File: src/rtl/axis_rr_arbiter_if.sv
// Stream bundle between the round-robin arbiter and its sources/consumer.
// The arbiter takes the slave view; the sources and the downstream reader take the master view.
interface axis_rr_arbiter_if #(
  parameter int DATA_WIDTH = 32,
  parameter int NUM_SRC    = 4
);
  logic [NUM_SRC-1:0]            src_enable;
  logic [NUM_SRC*DATA_WIDTH-1:0] s_axis_tdata;
  logic [NUM_SRC-1:0]            s_axis_tvalid;
  logic [NUM_SRC-1:0]            s_axis_tready;
  logic [DATA_WIDTH-1:0]         m_axis_tdata;
  logic [2:0]                    m_axis_tid;
  logic                          m_axis_tvalid;
  logic                          m_axis_tready;
  logic [NUM_SRC-1:0]            grant;

  modport slave (
    input  src_enable, s_axis_tdata, s_axis_tvalid, m_axis_tready,
    output s_axis_tready, m_axis_tdata, m_axis_tid, m_axis_tvalid, grant
  );

  modport master (
    output src_enable, s_axis_tdata, s_axis_tvalid, m_axis_tready,
    input  s_axis_tready, m_axis_tdata, m_axis_tid, m_axis_tvalid, grant
  );
endinterface

File: src/rtl/axis_rr_arbiter.sv
// Round-robin merge of NUM_SRC AXI-stream sources into one registered output,
// granting one source for up to BURST_LEN beats per arbitration.
module axis_rr_lane #(
  parameter int DATA_WIDTH = 32
) (
  input  logic                  gnt,
  input  logic                  en,
  input  logic                  vld,
  input  logic                  can_load,
  input  logic [DATA_WIDTH-1:0] data,
  output logic                  req,
  output logic                  tready,
  output logic [DATA_WIDTH-1:0] data_m
);
  assign req    = vld & en;
  // a disabled granted source must not hand over a beat on its release cycle
  assign tready = gnt & en & can_load;
  assign data_m = gnt ? data : '0;
endmodule

module axis_rr_arbiter #(
  parameter int DATA_WIDTH = 32,
  parameter int NUM_SRC    = 4,
  parameter int BURST_LEN  = 16
) (
  input  logic              aclk,
  input  logic              aresetn,
  axis_rr_arbiter_if.slave  bus
);
  localparam int IW = (NUM_SRC > 1) ? $clog2(NUM_SRC) : 1;
  localparam int CW = $clog2(BURST_LEN + 1);

  typedef enum logic {IDLE, XFER} state_t;

  state_t                              state;
  logic [NUM_SRC-1:0]                  grant_q;
  logic [IW-1:0]                       gidx;
  logic [IW-1:0]                       last_grant;
  logic [CW-1:0]                       beat_cnt;

  logic [NUM_SRC-1:0]                  req;
  logic [NUM_SRC-1:0]                  tready;
  logic [NUM_SRC-1:0][DATA_WIDTH-1:0]  data_m;
  logic [DATA_WIDTH-1:0]               sel_data;
  logic [IW-1:0]                       nxt_idx;
  logic [IW-1:0]                       cand;
  logic                                nxt_vld;

  logic                                m_valid_q;
  logic [DATA_WIDTH-1:0]               m_data_q;
  logic [2:0]                          m_tid_q;

  logic                                can_load;
  logic                                accept;
  logic                                last_beat;
  logic                                g_vld;
  logic                                g_en;

  assign can_load = ~m_valid_q | bus.m_axis_tready;

  generate
    for (genvar i = 0; i < NUM_SRC; i++) begin : g_lane
      axis_rr_lane #(.DATA_WIDTH(DATA_WIDTH)) u_lane (
        .gnt      (grant_q[i]),
        .en       (bus.src_enable[i]),
        .vld      (bus.s_axis_tvalid[i]),
        .can_load (can_load),
        .data     (bus.s_axis_tdata[i*DATA_WIDTH +: DATA_WIDTH]),
        .req      (req[i]),
        .tready   (tready[i]),
        .data_m   (data_m[i])
      );
    end
  endgenerate

  // grant is one-hot, so an OR of the masked lanes is the data mux
  always_comb begin
    sel_data = '0;
    for (int i = 0; i < NUM_SRC; i++) sel_data = sel_data | data_m[i];
  end

  // scan from farthest to nearest so the nearest requester after last_grant wins
  always_comb begin
    nxt_vld = 1'b0;
    nxt_idx = '0;
    cand    = '0;
    for (int k = NUM_SRC; k >= 1; k--) begin
      cand = IW'((int'(last_grant) + k) % NUM_SRC);
      if (req[cand]) begin
        nxt_vld = 1'b1;
        nxt_idx = cand;
      end
    end
  end

  assign accept    = |(tready & bus.s_axis_tvalid);
  assign last_beat = (beat_cnt == CW'(BURST_LEN - 1));
  assign g_vld     = bus.s_axis_tvalid[gidx];
  assign g_en      = bus.src_enable[gidx];

  always_ff @(posedge aclk) begin
    if (!aresetn) begin
      state      <= IDLE;
      grant_q    <= '0;
      gidx       <= '0;
      last_grant <= IW'(NUM_SRC - 1);
      beat_cnt   <= '0;
    end else begin
      case (state)
        IDLE: begin
          if (nxt_vld) begin
            state         <= XFER;
            grant_q       <= '0;
            grant_q[nxt_idx] <= 1'b1;
            gidx          <= nxt_idx;
            last_grant    <= nxt_idx;
            beat_cnt      <= '0;
          end
        end
        XFER: begin
          if (accept) begin
            beat_cnt <= beat_cnt + 1'b1;
            if (last_beat) begin
              state   <= IDLE;
              grant_q <= '0;
            end
          end else if (!g_vld || !g_en) begin
            state   <= IDLE;
            grant_q <= '0;
          end
        end
        default: begin
          state   <= IDLE;
          grant_q <= '0;
        end
      endcase
    end
  end

  // output register: a held beat survives grant changes until the reader takes it
  always_ff @(posedge aclk) begin
    if (!aresetn) begin
      m_valid_q <= 1'b0;
      m_data_q  <= '0;
      m_tid_q   <= '0;
    end else if (accept) begin
      m_valid_q <= 1'b1;
      m_data_q  <= sel_data;
      m_tid_q   <= 3'(gidx);
    end else if (bus.m_axis_tready) begin
      m_valid_q <= 1'b0;
    end
  end

  assign bus.s_axis_tready = tready;
  assign bus.grant         = grant_q;
  assign bus.m_axis_tvalid = m_valid_q;
  assign bus.m_axis_tdata  = m_data_q;
  assign bus.m_axis_tid    = m_tid_q;
endmodule

File: src/flat_wrapper.sv
// flat-port wrapper written by rule: the top's interface ports become plain ports
module axis_rr_arbiter_flat 
#(
  parameter int DATA_WIDTH = 32,
  parameter int NUM_SRC    = 4,
  parameter int BURST_LEN  = 16
)
  (aclk, aresetn, bus_src_enable, bus_s_axis_tdata, bus_s_axis_tvalid, bus_m_axis_tready, bus_s_axis_tready, bus_m_axis_tdata, bus_m_axis_tid, bus_m_axis_tvalid, bus_grant);
  axis_rr_arbiter_if #(.DATA_WIDTH(DATA_WIDTH), .NUM_SRC(NUM_SRC)) bus_i ();
  input  logic aclk;
  input  logic aresetn;
  input wire logic [$bits(bus_i.src_enable)-1:0] bus_src_enable;
  input wire logic [$bits(bus_i.s_axis_tdata)-1:0] bus_s_axis_tdata;
  input wire logic [$bits(bus_i.s_axis_tvalid)-1:0] bus_s_axis_tvalid;
  input wire logic [$bits(bus_i.m_axis_tready)-1:0] bus_m_axis_tready;
  output wire logic [$bits(bus_i.s_axis_tready)-1:0] bus_s_axis_tready;
  output wire logic [$bits(bus_i.m_axis_tdata)-1:0] bus_m_axis_tdata;
  output wire logic [$bits(bus_i.m_axis_tid)-1:0] bus_m_axis_tid;
  output wire logic [$bits(bus_i.m_axis_tvalid)-1:0] bus_m_axis_tvalid;
  output wire logic [$bits(bus_i.grant)-1:0] bus_grant;
  assign bus_i.src_enable = bus_src_enable;
  assign bus_i.s_axis_tdata = bus_s_axis_tdata;
  assign bus_i.s_axis_tvalid = bus_s_axis_tvalid;
  assign bus_i.m_axis_tready = bus_m_axis_tready;
  assign bus_s_axis_tready = bus_i.s_axis_tready;
  assign bus_m_axis_tdata = bus_i.m_axis_tdata;
  assign bus_m_axis_tid = bus_i.m_axis_tid;
  assign bus_m_axis_tvalid = bus_i.m_axis_tvalid;
  assign bus_grant = bus_i.grant;
  axis_rr_arbiter #(.DATA_WIDTH(DATA_WIDTH), .NUM_SRC(NUM_SRC), .BURST_LEN(BURST_LEN)) u_core (.aclk(aclk), .aresetn(aresetn), .bus(bus_i));
endmodule
File: config.mk
export PLATFORM = asap7
export DESIGN_NAME = axis_rr_arbiter_flat
export DESIGN_NICKNAME = d
export VERILOG_FILES = /design/src/rtl/axis_rr_arbiter_if.sv /design/src/rtl/axis_rr_arbiter.sv /design/src/flat_wrapper.sv
export SDC_FILE = /design/constraint.sdc
export NUM_CORES = 1
export LEC_CHECK = 0
export ABC_AREA = 0
export BUFFER_PORTS_ARGS = -buffer_cell BUFx2_ASAP7_75t_R
export CAP_MARGIN = 20
export CORE_ASPECT_RATIO = 1.5
export CORE_MARGIN = 1.2
export CORE_UTILIZATION = 51
export CORNER = BC
export DETAILED_ROUTE_END_ITERATION = 10
export GPL_TIMING_DRIVEN = 1
export PLACE_DENSITY = 0.87
export SLEW_MARGIN = 40
export SYNTH_ARGS = -nofsm -noshare
export SYNTH_HDL_FRONTEND = slang
export SYNTH_SLANG_ARGS = --single-unit
File: constraint.sdc
# times in ps, capacitances in fF
create_clock -name aclk -period 495 [get_ports aclk]
set_input_delay 74.25 -clock aclk [delete_from_list [all_inputs] [get_ports aclk]]
set_output_delay 74.25 -clock aclk [all_outputs]
set_load 5 [all_outputs]
==> results of run 1 <==
logic make-up after synthesis:
kind of cell | synth area share
compound gates | 0.368
fa+ha+maj | 0.00288
buf+inv | 0.118
flops | 0.314
other cells | 0.000962
xor+xnor | 0.00705
simple gates | 0.190
metal layers:
metal	routed length (um)	vias to the layer above	global-route usage
M4	172	106	0.0339
M1	-	1660	-
M3	636	367	0.224
M5	99	0	0.0514
M2	411	2252	0.225
M6	0	0	0
M7	0	-	0
registers in the layout, summed over array words and instances (netlist names):
name	count
u_core.bus.m_axis_tdata	32
u_core.bus.m_axis_tid	2
u_core.state	1
u_core.bus.grant	4
u_core.gidx	2
u_core.bus.m_axis_tvalid	1
u_core.last_grant	2
u_core.beat_cnt	5
power by group:
group / switching, uW / total (uW) / internal [uW]
Clock: 49.6 / 107 / 57.1
Combinational: 76.8 / 150 / 72.8
Sequential: 7.92 / 178 / 170
Total: 134 / 434 / 300
through the flow:
step,hold WS [ps],cell area (sq um)
floorplan,46.5,45.5
global route,52.7,60.0
detailed placement,49.5,58.8
finish,50.5,60.0
global placement,47.7,58.4
CTS,49.6,60.0
Yosys cell counts:
master                count  share of area
BUFx6f_ASAP7_75t_R        1         0.0032
TIELOx1_ASAP7_75t_R       1        0.00096
AO31x2_ASAP7_75t_R        4          0.021
AOI21x1_ASAP7_75t_R       5          0.013
OAI21x1_ASAP7_75t_R       1         0.0026
MAJx2_ASAP7_75t_R         1         0.0029
NOR3x1_ASAP7_75t_R        2         0.0071
OA21x2_ASAP7_75t_R       12          0.027
BUFx4f_ASAP7_75t_R        3         0.0077
AND2x2_ASAP7_75t_R        7          0.013
NOR2x2_ASAP7_75t_R        1         0.0032
INVx1_ASAP7_75t_R        58          0.056
OR5x1_ASAP7_75t_R         1         0.0026
AO22x1_ASAP7_75t_R       65           0.19
AND3x1_ASAP7_75t_R       12          0.023
BUFx3_ASAP7_75t_R         4         0.0077
BUFx2_ASAP7_75t_R        27          0.043
OR2x6_ASAP7_75t_R         1         0.0038
AND2x4_ASAP7_75t_R        1         0.0032
NOR2x1_ASAP7_75t_R        5         0.0096
AO21x1_ASAP7_75t_R        7          0.013
OR3x1_ASAP7_75t_R        37          0.071
OR4x2_ASAP7_75t_R         1         0.0026
AND4x1_ASAP7_75t_R        5          0.011
OA211x2_ASAP7_75t_R      38          0.097
XOR2x2_ASAP7_75t_R        2         0.0071
AO221x1_ASAP7_75t_R       2         0.0064
DFFHQNx1_ASAP7_75t_R     49           0.31
NAND2x1_ASAP7_75t_R      10          0.019
OR4x1_ASAP7_75t_R         7          0.016
OR2x2_ASAP7_75t_R         2         0.0038
worst max-delay path, cell delays in order (launching register included):
cell and delay [ps]:
DFFHQNx1_ASAP7_75t_R 47, INVx1_ASAP7_75t_R 73, AND3x1_ASAP7_75t_R 36, BUFx2_ASAP7_75t_R 21
worst max-delay path by stage:
stage | slack [ps] | endpoint | depth (start not counted) | from
final | 199 | bus_s_axis_tready[1] | 3 | u_core.bus.grant[1]$_SDFFE_PN0P_
after global routing | 189 | bus_s_axis_tready[1] | 3 | u_core.bus.grant[1]$_SDFFE_PN0P_
after detailed placement | 210 | u_core.beat_cnt[4]$_SDFFE_PN0P_ | 6 | u_core.bus.grant[1]$_SDFFE_PN0P_
after global placement | 180 | u_core.beat_cnt[3]$_SDFFE_PN0P_ | 7 | bus_m_axis_tready
after CTS | 200 | bus_s_axis_tready[1] | 3 | u_core.bus.grant[1]$_SDFFE_PN0P_
after floorplan | 276 | u_core.beat_cnt[3]$_SDFFE_PN0P_ | 7 | bus_m_axis_tready
area by class of cell:
cell class              count  area share
multi-input cells         229       0.430
tie cells                   1    0.000729
repair buffers            185       0.229
well taps                  84      0.0408
inverters                  58      0.0423
clock inverters             1     0.00122
flip-flops and latches     49       0.238
clock buffers               7      0.0177
==> results_tabular.tex, run 1 <==
\begin{tabular}{lr}
\hline
Metric & Value \\
\hline
\multicolumn{2}{l}{\textbf{Run status}} \\
\quad Run status & complete, no violations \\
\multicolumn{2}{l}{\textbf{Finish}} \\
\quad Number of filler instances in the final layout & 494 \\
\quad Ant. Diodes & 0 \\
\quad Layout cell share with drive strength beyond 1 & 0.496 \\
\quad Post-route insts no fill & 614 \\
\quad Leading cell types in the layout, fill and taps excluded & BUFx2\_ASAP7\_75t\_R, AO22x1\_ASAP7\_75t\_R, INVx1\_ASAP7\_75t\_R \\
\quad Net count, final & 668 \\
\quad Area of combinational cells with multiple inputs & 25.8 sq um \\
\quad Final core utilization & 0.690 \\
\quad Commonest non-fill, non-tap cell in the layout & BUFx2\_ASAP7\_75t\_R \\
\quad Register area & roughly 14 sq um \\
\quad Area growth from synthesis to layout & 31.9\% \\
\multicolumn{2}{l}{\textbf{Clock tree}} \\
\quad TritonCTS clock tree & built \\
\quad Cell at the root of the clock tree & BUFx4\_ASAP7\_75t\_R \\
\quad CTS Hold Buffers Added & 0 \\
\quad Num CTS Buffers & 5 \\
\quad \# Post-CTS Setup Buffers & 0 \\
\quad Cts repair resizes & 0 \\
\quad Clock sink count & $\sim$50 \\
\quad Insertion delay of the later-clocked pin in the worst-skew pair & 43 ps \\
\quad Number of buffers between clock root and the deepest sink & 2 \\
\quad Clock transition at path regs & $\sim$21 ps \\
\quad H-tree levels & 2 \\
\multicolumn{2}{l}{\textbf{Synthesis}} \\
\quad Average footprint of a synthesized cell & between 0.1 and 0.15 sq um \\
\quad Number of distinct library cell variants in the gate-level netlist after synthesis & 31 \\
\quad Warnings, synthesis & 1 \\
\quad Synthesized instance count & 372 \\
\quad Number of synthesized register bits & 49 \\
\quad Sequential area share after synthesis & 0.314 \\
\quad Synthesized Nets & 511 \\
\quad Area of the mapped netlist & 45.5 sq um \\
\multicolumn{2}{l}{\textbf{Floorplan}} \\
\quad Width of the chip & 10.1 um \\
\quad Number of standard-cell rows in the floorplan & 42 \\
\quad Core area & 87.0 sq um \\
\quad Count of boundary I/O pins & 183 \\
\quad Die outline height & 14.0 um \\
\quad Area enclosed by the die boundary & 141 sq um \\
\quad Initial core utilization & 0.523 \\
\multicolumn{2}{l}{\textbf{STA}} \\
\quad Final Max Tran Viols & 0 \\
\quad Min cycle time layout & 296 ps \\
\quad Unrepaired setup endpoints after global routing & no \\
\quad Crit path setup slack, layout & about 200 ps \\
\quad Final Skew & 2.47 ps \\
\quad Final period util & 0.598 \\
\quad Worst Tran Pin Value & between 150 and 200 ps \\
\quad Final number of setup-violating endpoints & 0 \\
\quad Max Clk Rate & between 3 and 4 GHz \\
\quad Slew Limit Headroom & 0.497 \\
\quad Sum Neg Setup Slack & 0 ps \\
\quad Final hold viol count & 0 \\
\multicolumn{2}{l}{\textbf{Global routing}} \\
\quad Total global-route track usage & 0.110 \\
\quad Via count of the first global-routing pass & 4216 \\
\quad Total gr overflow & 0 \\
\quad Pin count of the biggest net entering global routing & 43 \\
\quad First-pass GRT wire length & 2.03 mm \\
\multicolumn{2}{l}{\textbf{Drt}} \\
\quad DRC errors left & 0 \\
\quad Number of vias after detailed routing & roughly 4400 \\
\quad Routed wirelength normalized by instance count & 2.15 um \\
\quad Vias per cell & slightly above 7 \\
\quad Number of DRC markers after the initial detailed-route iteration & between 100 and 150 \\
\quad Total routed wirelength & 1.32 mm \\
\quad Antenna violation net count after detailed routing & 0 \\
\quad First-pass DRT Iterations & 3 \\
\multicolumn{2}{l}{\textbf{Pwr}} \\
\quad Pleak & 0.0366 uW \\
\quad Power Total & 434 uW \\
\quad Largest voltage drop on the vdd net & approximately 3.6 mV \\
\quad P per Cell Area & roughly 7200 nW/um\^{}2 \\
\multicolumn{2}{l}{\textbf{Worst hold path}} \\
\quad Min-Delay Startpoint & u\_core.beat\_cnt[2]\$\_SDFFE\_PN0P\_ \\
\quad Hold crit path type & reg -> reg \\
\quad Hold EP & u\_core.beat\_cnt[2]\$\_SDFFE\_PN0P\_ \\
\quad Depth of the worst hold-timing path & 2 \\
\multicolumn{2}{l}{\textbf{Critical path}} \\
\quad Cells on worst reg2reg path & 6 \\
\quad Origin of the critical flop-to-flop path & u\_core.bus.grant[1]\$\_SDFFE\_PN0P\_ \\
\quad Type of the worst setup path & reg -> out \\
\quad Reg-to-Reg End & u\_core.bus.grant[0]\$\_SDFFE\_PN0P\_ \\
\quad Critical Path Sink Type & output port \\
\quad Critical Path Source Type & register \\
\quad Register-to-register path setup slack & $\sim$200 ps \\
\quad CP Data Arrival Time & 222 ps \\
\quad CP required & 421 ps \\
\quad Critical-path maximum fanout & 35 \\
\multicolumn{2}{l}{\textbf{Placement}} \\
\quad Gpl congestion & about 0.58 \\
\quad Port-buffer cells & 181 \\
\quad Cell Count Post-Placement & 606 \\
\quad Half-perimeter wire length after detailed placement & 1.04 mm \\
\quad Setup slack after placement & 210 ps \\
\multicolumn{2}{l}{\textbf{Run}} \\
\quad Max Cap Violations & 0 \\
\hline
\end{tabular}
Note: power is estimated with default switching activity, not from simulation.
==> run 2: changes to the inputs <==
--- a/config.mk
+++ b/config.mk
@@ -5,16 +5,16 @@
 export SDC_FILE = /design/constraint.sdc
 export NUM_CORES = 1
 export LEC_CHECK = 0
-export ABC_AREA = 0
+export ABC_AREA = 1
 export BUFFER_PORTS_ARGS = -buffer_cell BUFx2_ASAP7_75t_R
 export CAP_MARGIN = 20
 export CORE_ASPECT_RATIO = 1.5
 export CORE_MARGIN = 1.2
-export CORE_UTILIZATION = 51
+export CORE_UTILIZATION = 44
 export CORNER = BC
 export DETAILED_ROUTE_END_ITERATION = 10
 export GPL_TIMING_DRIVEN = 1
-export PLACE_DENSITY = 0.87
+export PLACE_DENSITY = 0.79
 export SLEW_MARGIN = 40
 export SYNTH_ARGS = -nofsm -noshare
 export SYNTH_HDL_FRONTEND = slang
==> constraint.sdc (replaced) <==
# times in ps, capacitances in fF
create_clock -name aclk -period 240 [get_ports aclk]
set_input_delay 36 -clock aclk [delete_from_list [all_inputs] [get_ports aclk]]
set_output_delay 36 -clock aclk [all_outputs]
set_load 5 [all_outputs]
==> run 2 against run 1 <==
Register-to-register slack lost 180 ps; clock power increased by 110%; cell count increased by 8.0%; critical path depth is the same; clock skew hardly changed; global-route usage fell by 1.6 points; critical endpoint is now bus_grant[0]; hold slack worse by 25 ps; count of clock-buffer cells in the layout is the same.
==> results_tabular.tex, run 2 <==
\begin{tabular}{lr}
\hline
Metric & Value \\
\hline
\multicolumn{2}{l}{\textbf{Critical path}} \\
\quad Slowest cell on the critical path & DFFHQNx1\_ASAP7\_75t\_R (was INVx1\_ASAP7\_75t\_R) \\
\quad Critical Path Sink Type & output port (unchanged) \\
\quad Cells traversed along the worst timing path & INVx2, BUFx3, BUFx2 (was INVx1, AND3x1, BUFx2) \\
\quad Critical-path maximum fanout & 34 (was 35) \\
\quad Delay of the slowest cell on the worst path & 41 ps (was 73 ps) \\
\quad Critical Path Source Type & register (unchanged) \\
\quad Register-to-register path setup slack & 18 ps (was 201 ps) \\
\quad CP required & 204 ps (was 421 ps) \\
\quad CP Data Arrival Time & 188 ps (was 222 ps) \\
\quad Cells on worst reg2reg path & 12 (was 6) \\
\quad Origin of the critical flop-to-flop path & u\_core.last\_grant[0]\$\_SDFFE\_PN1P\_ (was u\_core.bus.grant[1]\$\_SDFFE\_PN0P\_) \\
\quad Reg-to-Reg End & u\_core.bus.grant[0]\$\_SDFFE\_PN0P\_ (unchanged) \\
\quad Type of the worst setup path & reg -> out (unchanged) \\
\multicolumn{2}{l}{\textbf{Drt}} \\
\quad Routed length on M3 & 635 um (was 636 um) \\
\quad Number of DRC markers after the initial detailed-route iteration & 42 (was 114) \\
\quad First-pass DRT Iterations & 4 (was 3) \\
\quad Antenna violation net count after detailed routing & 0 (unchanged) \\
\quad Total length of routed M4 wires & 149 um (was 172 um) \\
\quad Vias per cell & 6.63 (was 7.14) \\
\quad DRC errors left & 0 (unchanged) \\
\quad Routed wirelength normalized by instance count & 2.06 um (was 2.15 um) \\
\quad Number of vias after detailed routing & 4395 (was 4385) \\
\quad DRT M2 WL & 495 um (was 411 um) \\
\quad Total routed wirelength & 1.37 mm (was 1.32 mm) \\
\multicolumn{2}{l}{\textbf{Clock tree}} \\
\quad Clock transition at path regs & 22 ps (was 21 ps) \\
\quad CTS Hold Buffers Added & 0 (unchanged) \\
\quad Clock sink count & 49 (unchanged) \\
\quad Cell at the root of the clock tree & BUFx4\_ASAP7\_75t\_R (unchanged) \\
\quad H-tree levels & 2 (unchanged) \\
\quad Cts repair resizes & 0 (unchanged) \\
\quad TritonCTS clock tree & built (unchanged) \\
\quad Insertion delay of the later-clocked pin in the worst-skew pair & 43 ps (about the same) \\
\quad \# Post-CTS Setup Buffers & 0 (unchanged) \\
\quad Num CTS Buffers & 5 (unchanged) \\
\quad Number of buffers between clock root and the deepest sink & 2 (unchanged) \\
\multicolumn{2}{l}{\textbf{STA}} \\
\quad Min cycle time layout & 224 ps \\
\quad Max Clk Rate & 4.47 GHz \\
\quad Unrepaired setup endpoints after global routing & no (unchanged) \\
\quad Worst Tran Pin Value & 116 ps (was 161 ps) \\
\quad Final period util & 0.933 \\
\quad Final hold viol count & 0 (unchanged) \\
\quad Final number of setup-violating endpoints & 0 (unchanged) \\
\quad Final Max Tran Viols & 0 (unchanged) \\
\quad Final Skew & 2.47 ps (about the same) \\
\quad Sum Neg Setup Slack & 0 ps (unchanged) \\
\quad Slew Limit Headroom & 0.636 (was 0.497) \\
\multicolumn{2}{l}{\textbf{Floorplan}} \\
\quad Area enclosed by the die boundary & 173 sq um (was 141 sq um) \\
\quad Width of the chip & 11.1 um (was 10.1 um) \\
\quad Count of boundary I/O pins & 183 (unchanged) \\
\quad Die outline height & 15.5 um (was 14.0 um) \\
\quad Initial core utilization & 0.459 (was 0.523) \\
\quad Number of standard-cell rows in the floorplan & 47 (was 42) \\
\quad Core area & 110 sq um (was 87.0 sq um) \\
\multicolumn{2}{l}{\textbf{Synthesis}} \\
\quad Largest cells by area after synthesis & DFFHQNx1\_ASAP7\_75t\_R, AOI221x1\_ASAP7\_75t\_R, NAND2x1\_ASAP7\_75t\_R (was DFFHQNx1\_ASAP7\_75t\_R, AO22x1\_ASAP7\_75t\_R, OA211x2\_ASAP7\_75t\_R) \\
\quad Number of distinct library cell variants in the gate-level netlist after synthesis & 28 (was 31) \\
\quad Synthesized Nets & 545 (was 511) \\
\quad Share of the synthesized area in the top cell type & 0.284 (was 0.314) \\
\quad List of most frequent post-synthesis cells & NAND2x1\_ASAP7\_75t\_R, INVx1\_ASAP7\_75t\_R, DFFHQNx1\_ASAP7\_75t\_R (was AO22x1\_ASAP7\_75t\_R, INVx1\_ASAP7\_75t\_R, DFFHQNx1\_ASAP7\_75t\_R) \\
\quad Warnings, synthesis & 1 (unchanged) \\
\quad Largest area contributor in the netlist & DFFHQNx1\_ASAP7\_75t\_R (unchanged) \\
\quad Leading cell type by number of instances after synthesis & NAND2x1\_ASAP7\_75t\_R (was AO22x1\_ASAP7\_75t\_R) \\
\quad Main synth FF type & DFFHQNx1\_ASAP7\_75t\_R (unchanged) \\
\quad Synthesized instance count & 406 (was 372) \\
\quad Share of synthesized flip-flops with an asynchronous set or reset & 0 (unchanged) \\
\quad Number of synthesized register bits & 49 (unchanged) \\
\quad Area of the mapped netlist & 50.3 sq um (was 45.5 sq um) \\
\quad Sequential area share after synthesis & 0.284 (was 0.314) \\
\quad Average footprint of a synthesized cell & 0.124 sq um (was 0.122 sq um) \\
\multicolumn{2}{l}{\textbf{Finish}} \\
\quad Area growth from synthesis to layout & 30.1\% (was 31.9\%) \\
\quad Final core utilization & 0.597 (was 0.690) \\
\quad Ant. Diodes & 0 (unchanged) \\
\quad Layout cell share with drive strength beyond 1 & 0.453 (was 0.496) \\
\quad Commonest non-fill, non-tap cell in the layout & BUFx2\_ASAP7\_75t\_R (unchanged) \\
\quad Largest register FFs & 32 (unchanged) \\
\quad Leading cell types in the layout, fill and taps excluded & BUFx2\_ASAP7\_75t\_R, NAND2x1\_ASAP7\_75t\_R, INVx1\_ASAP7\_75t\_R (was BUFx2\_ASAP7\_75t\_R, AO22x1\_ASAP7\_75t\_R, INVx1\_ASAP7\_75t\_R) \\
\quad Net count, final & 707 (was 668) \\
\multicolumn{2}{l}{\textbf{Global routing}} \\
\quad Via count of the first global-routing pass & 4195 (was 4216) \\
\quad Total gr overflow & 0 (unchanged) \\
\quad Total global-route track usage & 0.0935 (was 0.110) \\
\quad First-pass GRT wire length & 2.11 mm (was 2.03 mm) \\
\quad Pin count of the biggest net entering global routing & 38 (was 43) \\
\multicolumn{2}{l}{\textbf{Pwr}} \\
\quad Power Total & 2090 uW (was 434 uW) \\
\quad P per Cell Area & 32000 nW/um\^{}2 (was 7240 nW/um\^{}2) \\
\quad Largest voltage drop on the vdd net & 9.57 mV (was 3.56 mV) \\
\quad Pleak & 0.0391 uW (was 0.0366 uW) \\
\multicolumn{2}{l}{\textbf{Placement}} \\
\quad Port-buffer cells & 181 (unchanged) \\
\quad Half-perimeter wire length after detailed placement & 1.11 mm (was 1.04 mm) \\
\quad Gpl congestion & 0.541 (was 0.576) \\
\multicolumn{2}{l}{\textbf{Run}} \\
\quad Max Cap Violations & 0 (unchanged) \\
\multicolumn{2}{l}{\textbf{Worst hold path}} \\
\quad Hold crit path type & in -> reg (was reg -> reg) \\
\quad Min-Delay Startpoint & bus\_s\_axis\_tdata[49] (was u\_core.beat\_cnt[2]\$\_SDFFE\_PN0P\_) \\
\quad Depth of the worst hold-timing path & 4 (was 2) \\
\quad Hold EP & u\_core.bus.m\_axis\_tdata[17]\$\_SDFFE\_PN0P\_ (was u\_core.beat\_cnt[2]\$\_SDFFE\_PN0P\_) \\
\multicolumn{2}{l}{\textbf{Run status}} \\
\quad Run status & complete, no violations (unchanged) \\
\hline
\end{tabular}
## run 2: cell types whose count changed after synthesis, moves of 9 or more
| cell | previous run | this run |
|---|---|---|
| OR3x1_ASAP7_75t_R | 37 | 0 |
| AND3x1_ASAP7_75t_R | 12 | 3 |
| AOI221x1_ASAP7_75t_R | 0 | 32 |
| OAI21x1_ASAP7_75t_R | 1 | 11 |
| NAND2x1_ASAP7_75t_R | 10 | 67 |
| NOR2x1_ASAP7_75t_R | 5 | 18 |
| AOI21x1_ASAP7_75t_R | 5 | 17 |
| AO22x1_ASAP7_75t_R | 65 | 32 |
## run 2: report_power, final
| group | internal [uW] | switching (uW) | leakage (uW) |
|---|---|---|---|
| Sequential | 499 | 47.2 | 0.00798 |
| Combinational | 494 | 830 | 0.0302 |
| Clock | 118 | 105 | 0.000973 |
| Total | 1110 | 982 | 0.0391 |
## run 2: kinds of logic after synthesis
logic type,after synthesis,share of synthesized area
AOI/OAI and AO/OA,144,0.392
xor gates and xnor gates,1,0.00348
buffers and inverters,103,0.115
other,1,0.000869
and+or+nand+nor,108,0.204
DFF,49,0.284
## run 2: how the worst max path moves through the flow
stage	cells after the start	end	start
after floorplan	11	u_core.bus.grant[0]$_SDFFE_PN0P_	u_core.last_grant[0]$_SDFFE_PN1P_
after global placement	9	u_core.gidx[0]$_SDFFE_PN0P_	u_core.last_grant[0]$_SDFFE_PN1P_
after detailed placement	9	u_core.gidx[0]$_SDFFE_PN0P_	u_core.last_grant[0]$_SDFFE_PN1P_
after CTS	12	u_core.bus.grant[0]$_SDFFE_PN0P_	u_core.last_grant[0]$_SDFFE_PN1P_
after global routing	12	u_core.bus.grant[0]$_SDFFE_PN0P_	u_core.last_grant[0]$_SDFFE_PN1P_
final	3	bus_grant[0]	u_core.bus.grant[0]$_SDFFE_PN0P_
## run 2: routing by layer
layer	global-route usage	part of all wire	vias to the layer above
M7	0	0	-
M6	0	0	0
M5	0.0382	0.062	0
M4	0.0275	0.11	76
M3	0.188	0.47	310
M2	0.201	0.36	2285
M1	-	-	1724
## run 2: worst max-delay path: cells and delay by family, from the launching register on
family   cells  cell delay, ps
flops        1              41
buf+inv      3              76
## run 2: through the flow
step	instances	cell area (sq um)	hold slack [ps]	worst slack, ps
floorplan	406	50.3	45.5	33.4
global placement	655	64.3	48.5	24.3
detailed placement	655	64.3	48.0	21.2
CTS	663	65.5	23.8	18.3
global route	663	65.5	24.8	5.59
finish	663	65.5	25.0	16.1
## run 2: cell type report
type                       count  area, sq um
clock buffer                   7         1.06
clock inverter                 1       0.0729
fill                         627         44.2
inverter                      69         3.12
multi-input combinational    253         30.2
sequential                    49         14.3
tap                           94         2.74
tie                            1       0.0437
timing repair buffer         189         14.0
==> run 3: changes to the inputs <==
--- a/config.mk
+++ b/config.mk
@@ -5,16 +5,16 @@
 export SDC_FILE = /design/constraint.sdc
 export NUM_CORES = 1
 export LEC_CHECK = 0
-export ABC_AREA = 1
 export BUFFER_PORTS_ARGS = -buffer_cell BUFx2_ASAP7_75t_R
 export CAP_MARGIN = 20
 export CORE_ASPECT_RATIO = 1.5
 export CORE_MARGIN = 1.2
-export CORE_UTILIZATION = 44
+export CORE_UTILIZATION = 43
 export CORNER = BC
 export DETAILED_ROUTE_END_ITERATION = 10
 export GPL_TIMING_DRIVEN = 1
 export PLACE_DENSITY = 0.79
+export REMOVE_ABC_BUFFERS = 1
 export SLEW_MARGIN = 40
 export SYNTH_ARGS = -nofsm -noshare
 export SYNTH_HDL_FRONTEND = slang
==> run 3 against run 2 <==
Die area fell by 6.1%; largest power group is now sequential cells; register-to-register slack improved by 16 ps; utilization fell by 1.4 points; sequential share of layout area rose by 1.9 points; count of clock-buffer cells in the layout did not move; hold slack got worse by 6.1 ps.
==> results_tabular.tex, run 3 (synthesis results as in run 1) <==
\begin{tabular}{lr}
\hline
Metric & Value \\
\hline
\multicolumn{2}{l}{\textbf{Run status}} \\
\quad Run status & complete, no violations (unchanged) \\
\multicolumn{2}{l}{\textbf{STA}} \\
\quad Final Max Tran Viols & 0 (unchanged) \\
\quad Worst Tran Pin Value & 66.8 ps (was 116 ps) \\
\quad Slew Limit Headroom & 0.791 (was 0.636) \\
\quad Final hold viol count & 0 (unchanged) \\
\quad Min cycle time layout & 217 ps (was 224 ps) \\
\quad Final Skew & 2.46 ps (was 2.47 ps) \\
\quad Final number of setup-violating endpoints & 0 (unchanged) \\
\quad Max Clk Rate & 4.61 GHz (was 4.47 GHz) \\
\quad Final period util & 0.905 (was 0.933) \\
\quad Unrepaired setup endpoints after global routing & no (unchanged) \\
\multicolumn{2}{l}{\textbf{Clock tree}} \\
\quad Cell at the root of the clock tree & BUFx4\_ASAP7\_75t\_R (unchanged) \\
\quad TritonCTS clock tree & built (unchanged) \\
\quad Clock transition at path regs & 20 ps (was 22 ps) \\
\quad \# Post-CTS Setup Buffers & 0 (unchanged) \\
\quad Cts repair resizes & 0 (unchanged) \\
\quad Clock sink count & 49 (unchanged) \\
\quad Insertion delay of the later-clocked pin in the worst-skew pair & 43 ps (about the same) \\
\quad Number of buffers between clock root and the deepest sink & 2 (unchanged) \\
\quad H-tree levels & 2 (unchanged) \\
\quad Num CTS Buffers & 5 (unchanged) \\
\quad CTS Hold Buffers Added & 0 (unchanged) \\
\multicolumn{2}{l}{\textbf{Pwr}} \\
\quad Largest voltage drop on the vdd net & 3.66 mV (was 9.57 mV) \\
\quad Combinational cell fraction of total power & 0.365 (was 0.633) \\
\quad Pleak & 0.0363 uW (was 0.0391 uW) \\
\quad Sequential share of power & 0.435 (was 0.261) \\
\quad Clock share of power & 0.200 (was 0.106) \\
\quad Switching fraction of total power & 0.326 (was 0.469) \\
\quad Internal portion of total power & 567 uW (was 1110 uW) \\
\quad P per Cell Area & 14000 nW/um\^{}2 (was 32000 nW/um\^{}2) \\
\quad Power Total & 842 uW (was 2090 uW) \\
\quad Sw Pwr & 275 uW (was 982 uW) \\
\multicolumn{2}{l}{\textbf{Drt}} \\
\quad DRC errors left & 0 (unchanged) \\
\quad Antenna violation net count after detailed routing & 0 (unchanged) \\
\quad Routed length on M3 & 666 um (was 635 um) \\
\quad Routed wirelength normalized by instance count & 2.16 um (was 2.06 um) \\
\quad Number of DRC markers after the initial detailed-route iteration & 178 (was 42) \\
\quad Vias per cell & 7.02 (was 6.63) \\
\quad Total length of routed M4 wires & 142 um (was 149 um) \\
\quad First-pass DRT Iterations & 5 (was 4) \\
\quad Number of vias after detailed routing & 4410 (was 4395) \\
\quad DRT M2 WL & 432 um (was 495 um) \\
\quad Total routed wirelength & 1.36 mm (was 1.37 mm) \\
\multicolumn{2}{l}{\textbf{Critical path}} \\
\quad Critical Path Sink & bus\_s\_axis\_tready[2] (was bus\_grant[0]) \\
\quad Reg-to-Reg End & u\_core.bus.grant[1]\$\_SDFFE\_PN0P\_ (was u\_core.bus.grant[0]\$\_SDFFE\_PN0P\_) \\
\quad Number of stages on the worst setup path & 4 (was 3) \\
\quad Cells on worst reg2reg path & 6 (was 12) \\
\quad CP required & 204 ps (about the same) \\
\quad Buffers plus inverters on the worst setup path & 3 (unchanged) \\
\quad Delay of the slowest cell on the worst path & 46 ps (was 41 ps) \\
\quad Slowest cell on the critical path & DFFHQNx1\_ASAP7\_75t\_R (unchanged) \\
\quad Type of the worst setup path & reg -> out (unchanged) \\
\quad Register-to-register path setup slack & 34 ps (was 18 ps) \\
\quad Cells traversed along the worst timing path & INVx1, BUFx3, AND3x1, BUFx2 (was INVx2, BUFx3, BUFx2) \\
\quad Critical-path maximum fanout & 34 (unchanged) \\
\quad Cell type group with the largest total delay on the critical path & buffers and inverters (unchanged) \\
\quad Origin of the critical flop-to-flop path & u\_core.bus.m\_axis\_tvalid\$\_SDFFE\_PN0P\_ (was u\_core.last\_grant[0]\$\_SDFFE\_PN1P\_) \\
\quad Critical Path Sink Type & output port (unchanged) \\
\quad Start point of the critical path & u\_core.bus.grant[2]\$\_SDFFE\_PN0P\_ (was u\_core.bus.grant[0]\$\_SDFFE\_PN0P\_) \\
\quad CP Data Arrival Time & 181 ps (was 188 ps) \\
\quad Critical Path Source Type & register (unchanged) \\
\multicolumn{2}{l}{\textbf{Floorplan}} \\
\quad Width of the chip & 10.8 um (was 11.1 um) \\
\quad Count of boundary I/O pins & 183 (unchanged) \\
\quad Initial core utilization & 0.440 (was 0.459) \\
\quad Die outline height & 15.0 um (was 15.5 um) \\
\quad Number of standard-cell rows in the floorplan & 46 (was 47) \\
\quad Area enclosed by the die boundary & 162 sq um (was 173 sq um) \\
\quad Core area & 103 sq um (was 110 sq um) \\
\multicolumn{2}{l}{\textbf{Finish}} \\
\quad Ant. Diodes & 0 (unchanged) \\
\quad Commonest non-fill, non-tap cell in the layout & BUFx2\_ASAP7\_75t\_R (unchanged) \\
\quad Net count, final & 674 (was 707) \\
\quad Largest register FFs & 32 (unchanged) \\
\quad Final core utilization & 0.583 (was 0.597) \\
\quad Layout cell share with drive strength beyond 1 & 0.502 (was 0.453) \\
\quad Leading cell types in the layout, fill and taps excluded & BUFx2\_ASAP7\_75t\_R, AO22x1\_ASAP7\_75t\_R, INVx1\_ASAP7\_75t\_R (was BUFx2\_ASAP7\_75t\_R, NAND2x1\_ASAP7\_75t\_R, INVx1\_ASAP7\_75t\_R) \\
\quad Area growth from synthesis to layout & 32.3\% (was 30.1\%) \\
\multicolumn{2}{l}{\textbf{Global routing}} \\
\quad First-pass GRT wire length & 2.08 mm (was 2.11 mm) \\
\quad Via count of the first global-routing pass & 4284 (was 4195) \\
\quad Total gr overflow & 0 (unchanged) \\
\quad Pin count of the biggest net entering global routing & 35 (was 38) \\
\quad Total global-route track usage & 0.0997 (was 0.0935) \\
\multicolumn{2}{l}{\textbf{Placement}} \\
\quad Port-buffer cells & 181 (unchanged) \\
\quad Gpl congestion & 0.562 (was 0.541) \\
\quad Half-perimeter wire length after detailed placement & 1.07 mm (was 1.11 mm) \\
\multicolumn{2}{l}{\textbf{Run}} \\
\quad Max Cap Violations & 0 (unchanged) \\
\multicolumn{2}{l}{\textbf{Worst hold path}} \\
\quad Hold crit path type & in -> reg (unchanged) \\
\quad Min-Delay Startpoint & bus\_m\_axis\_tready (was bus\_s\_axis\_tdata[49]) \\
\hline
\end{tabular}
run 3: tightest hold or removal path, cell delays in order:
cell,delay [ps]
BUFx2_ASAP7_75t_R,13
NOR2x2_ASAP7_75t_R,10
OA21x2_ASAP7_75t_R,17
run 3: worst min-delay path by stage:
stage / end / cells after the start
final: u_core.bus.m_axis_tvalid$_SDFFE_PN0P_ / 3
after global routing: u_core.bus.m_axis_tvalid$_SDFFE_PN0P_ / 3
after CTS: u_core.bus.m_axis_tvalid$_SDFFE_PN0P_ / 3
after detailed placement: u_core.beat_cnt[2]$_SDFFE_PN0P_ / 2
after global placement: u_core.beat_cnt[2]$_SDFFE_PN0P_ / 2
after floorplan: u_core.beat_cnt[3]$_SDFFE_PN0P_ / 1
run 3: through the flow:
stage	hold WS, ps	TNS [ps]	setup WS, ps	area (sq um)	std cells
floorplan	35.5	-1181	-57.3	42.7	337
global placement	47.6	0	38.7	59.4	620
detailed placement	48.8	0	35.4	59.4	620
CTS	18.2	0	19.2	60.2	628
global route	18.2	0	15.2	60.2	628
finish	19.0	0	22.9	60.2	628
run 3: layer usage:
layer  part of all wire  GRT usage  up-vias
M3                 0.49      0.209      357
M6                    0          0        0
M5                0.084     0.0485        0
M1                    -          -     1672
M7                    0          0        -
M4                 0.10     0.0253      114
M2                 0.32      0.199     2267
run 3: layout make-up:
| type | instances | area (sq um) |
|---|---|---|
| Fill cell | 588 | 43.1 |
| Clock buffer | 7 | 0.700 |
| Multi-Input combinational cell | 229 | 25.8 |
| Clock inverter | 1 | 0.0729 |
| Tap cell | 92 | 2.68 |
| Inverter | 58 | 2.54 |
| Tie cell | 1 | 0.0437 |
| Timing Repair Buffer | 191 | 14.1 |
| Sequential cell | 49 | 14.3 |
run 3: power groups by stage:
stage	logic, uW	clock network (uW)	registers [uW]
final	307	169	367
after detailed placement	306	0	379
after global placement	303	0	379
after global routing	320	179	368
after CTS	308	170	367
after floorplan	201	0	377
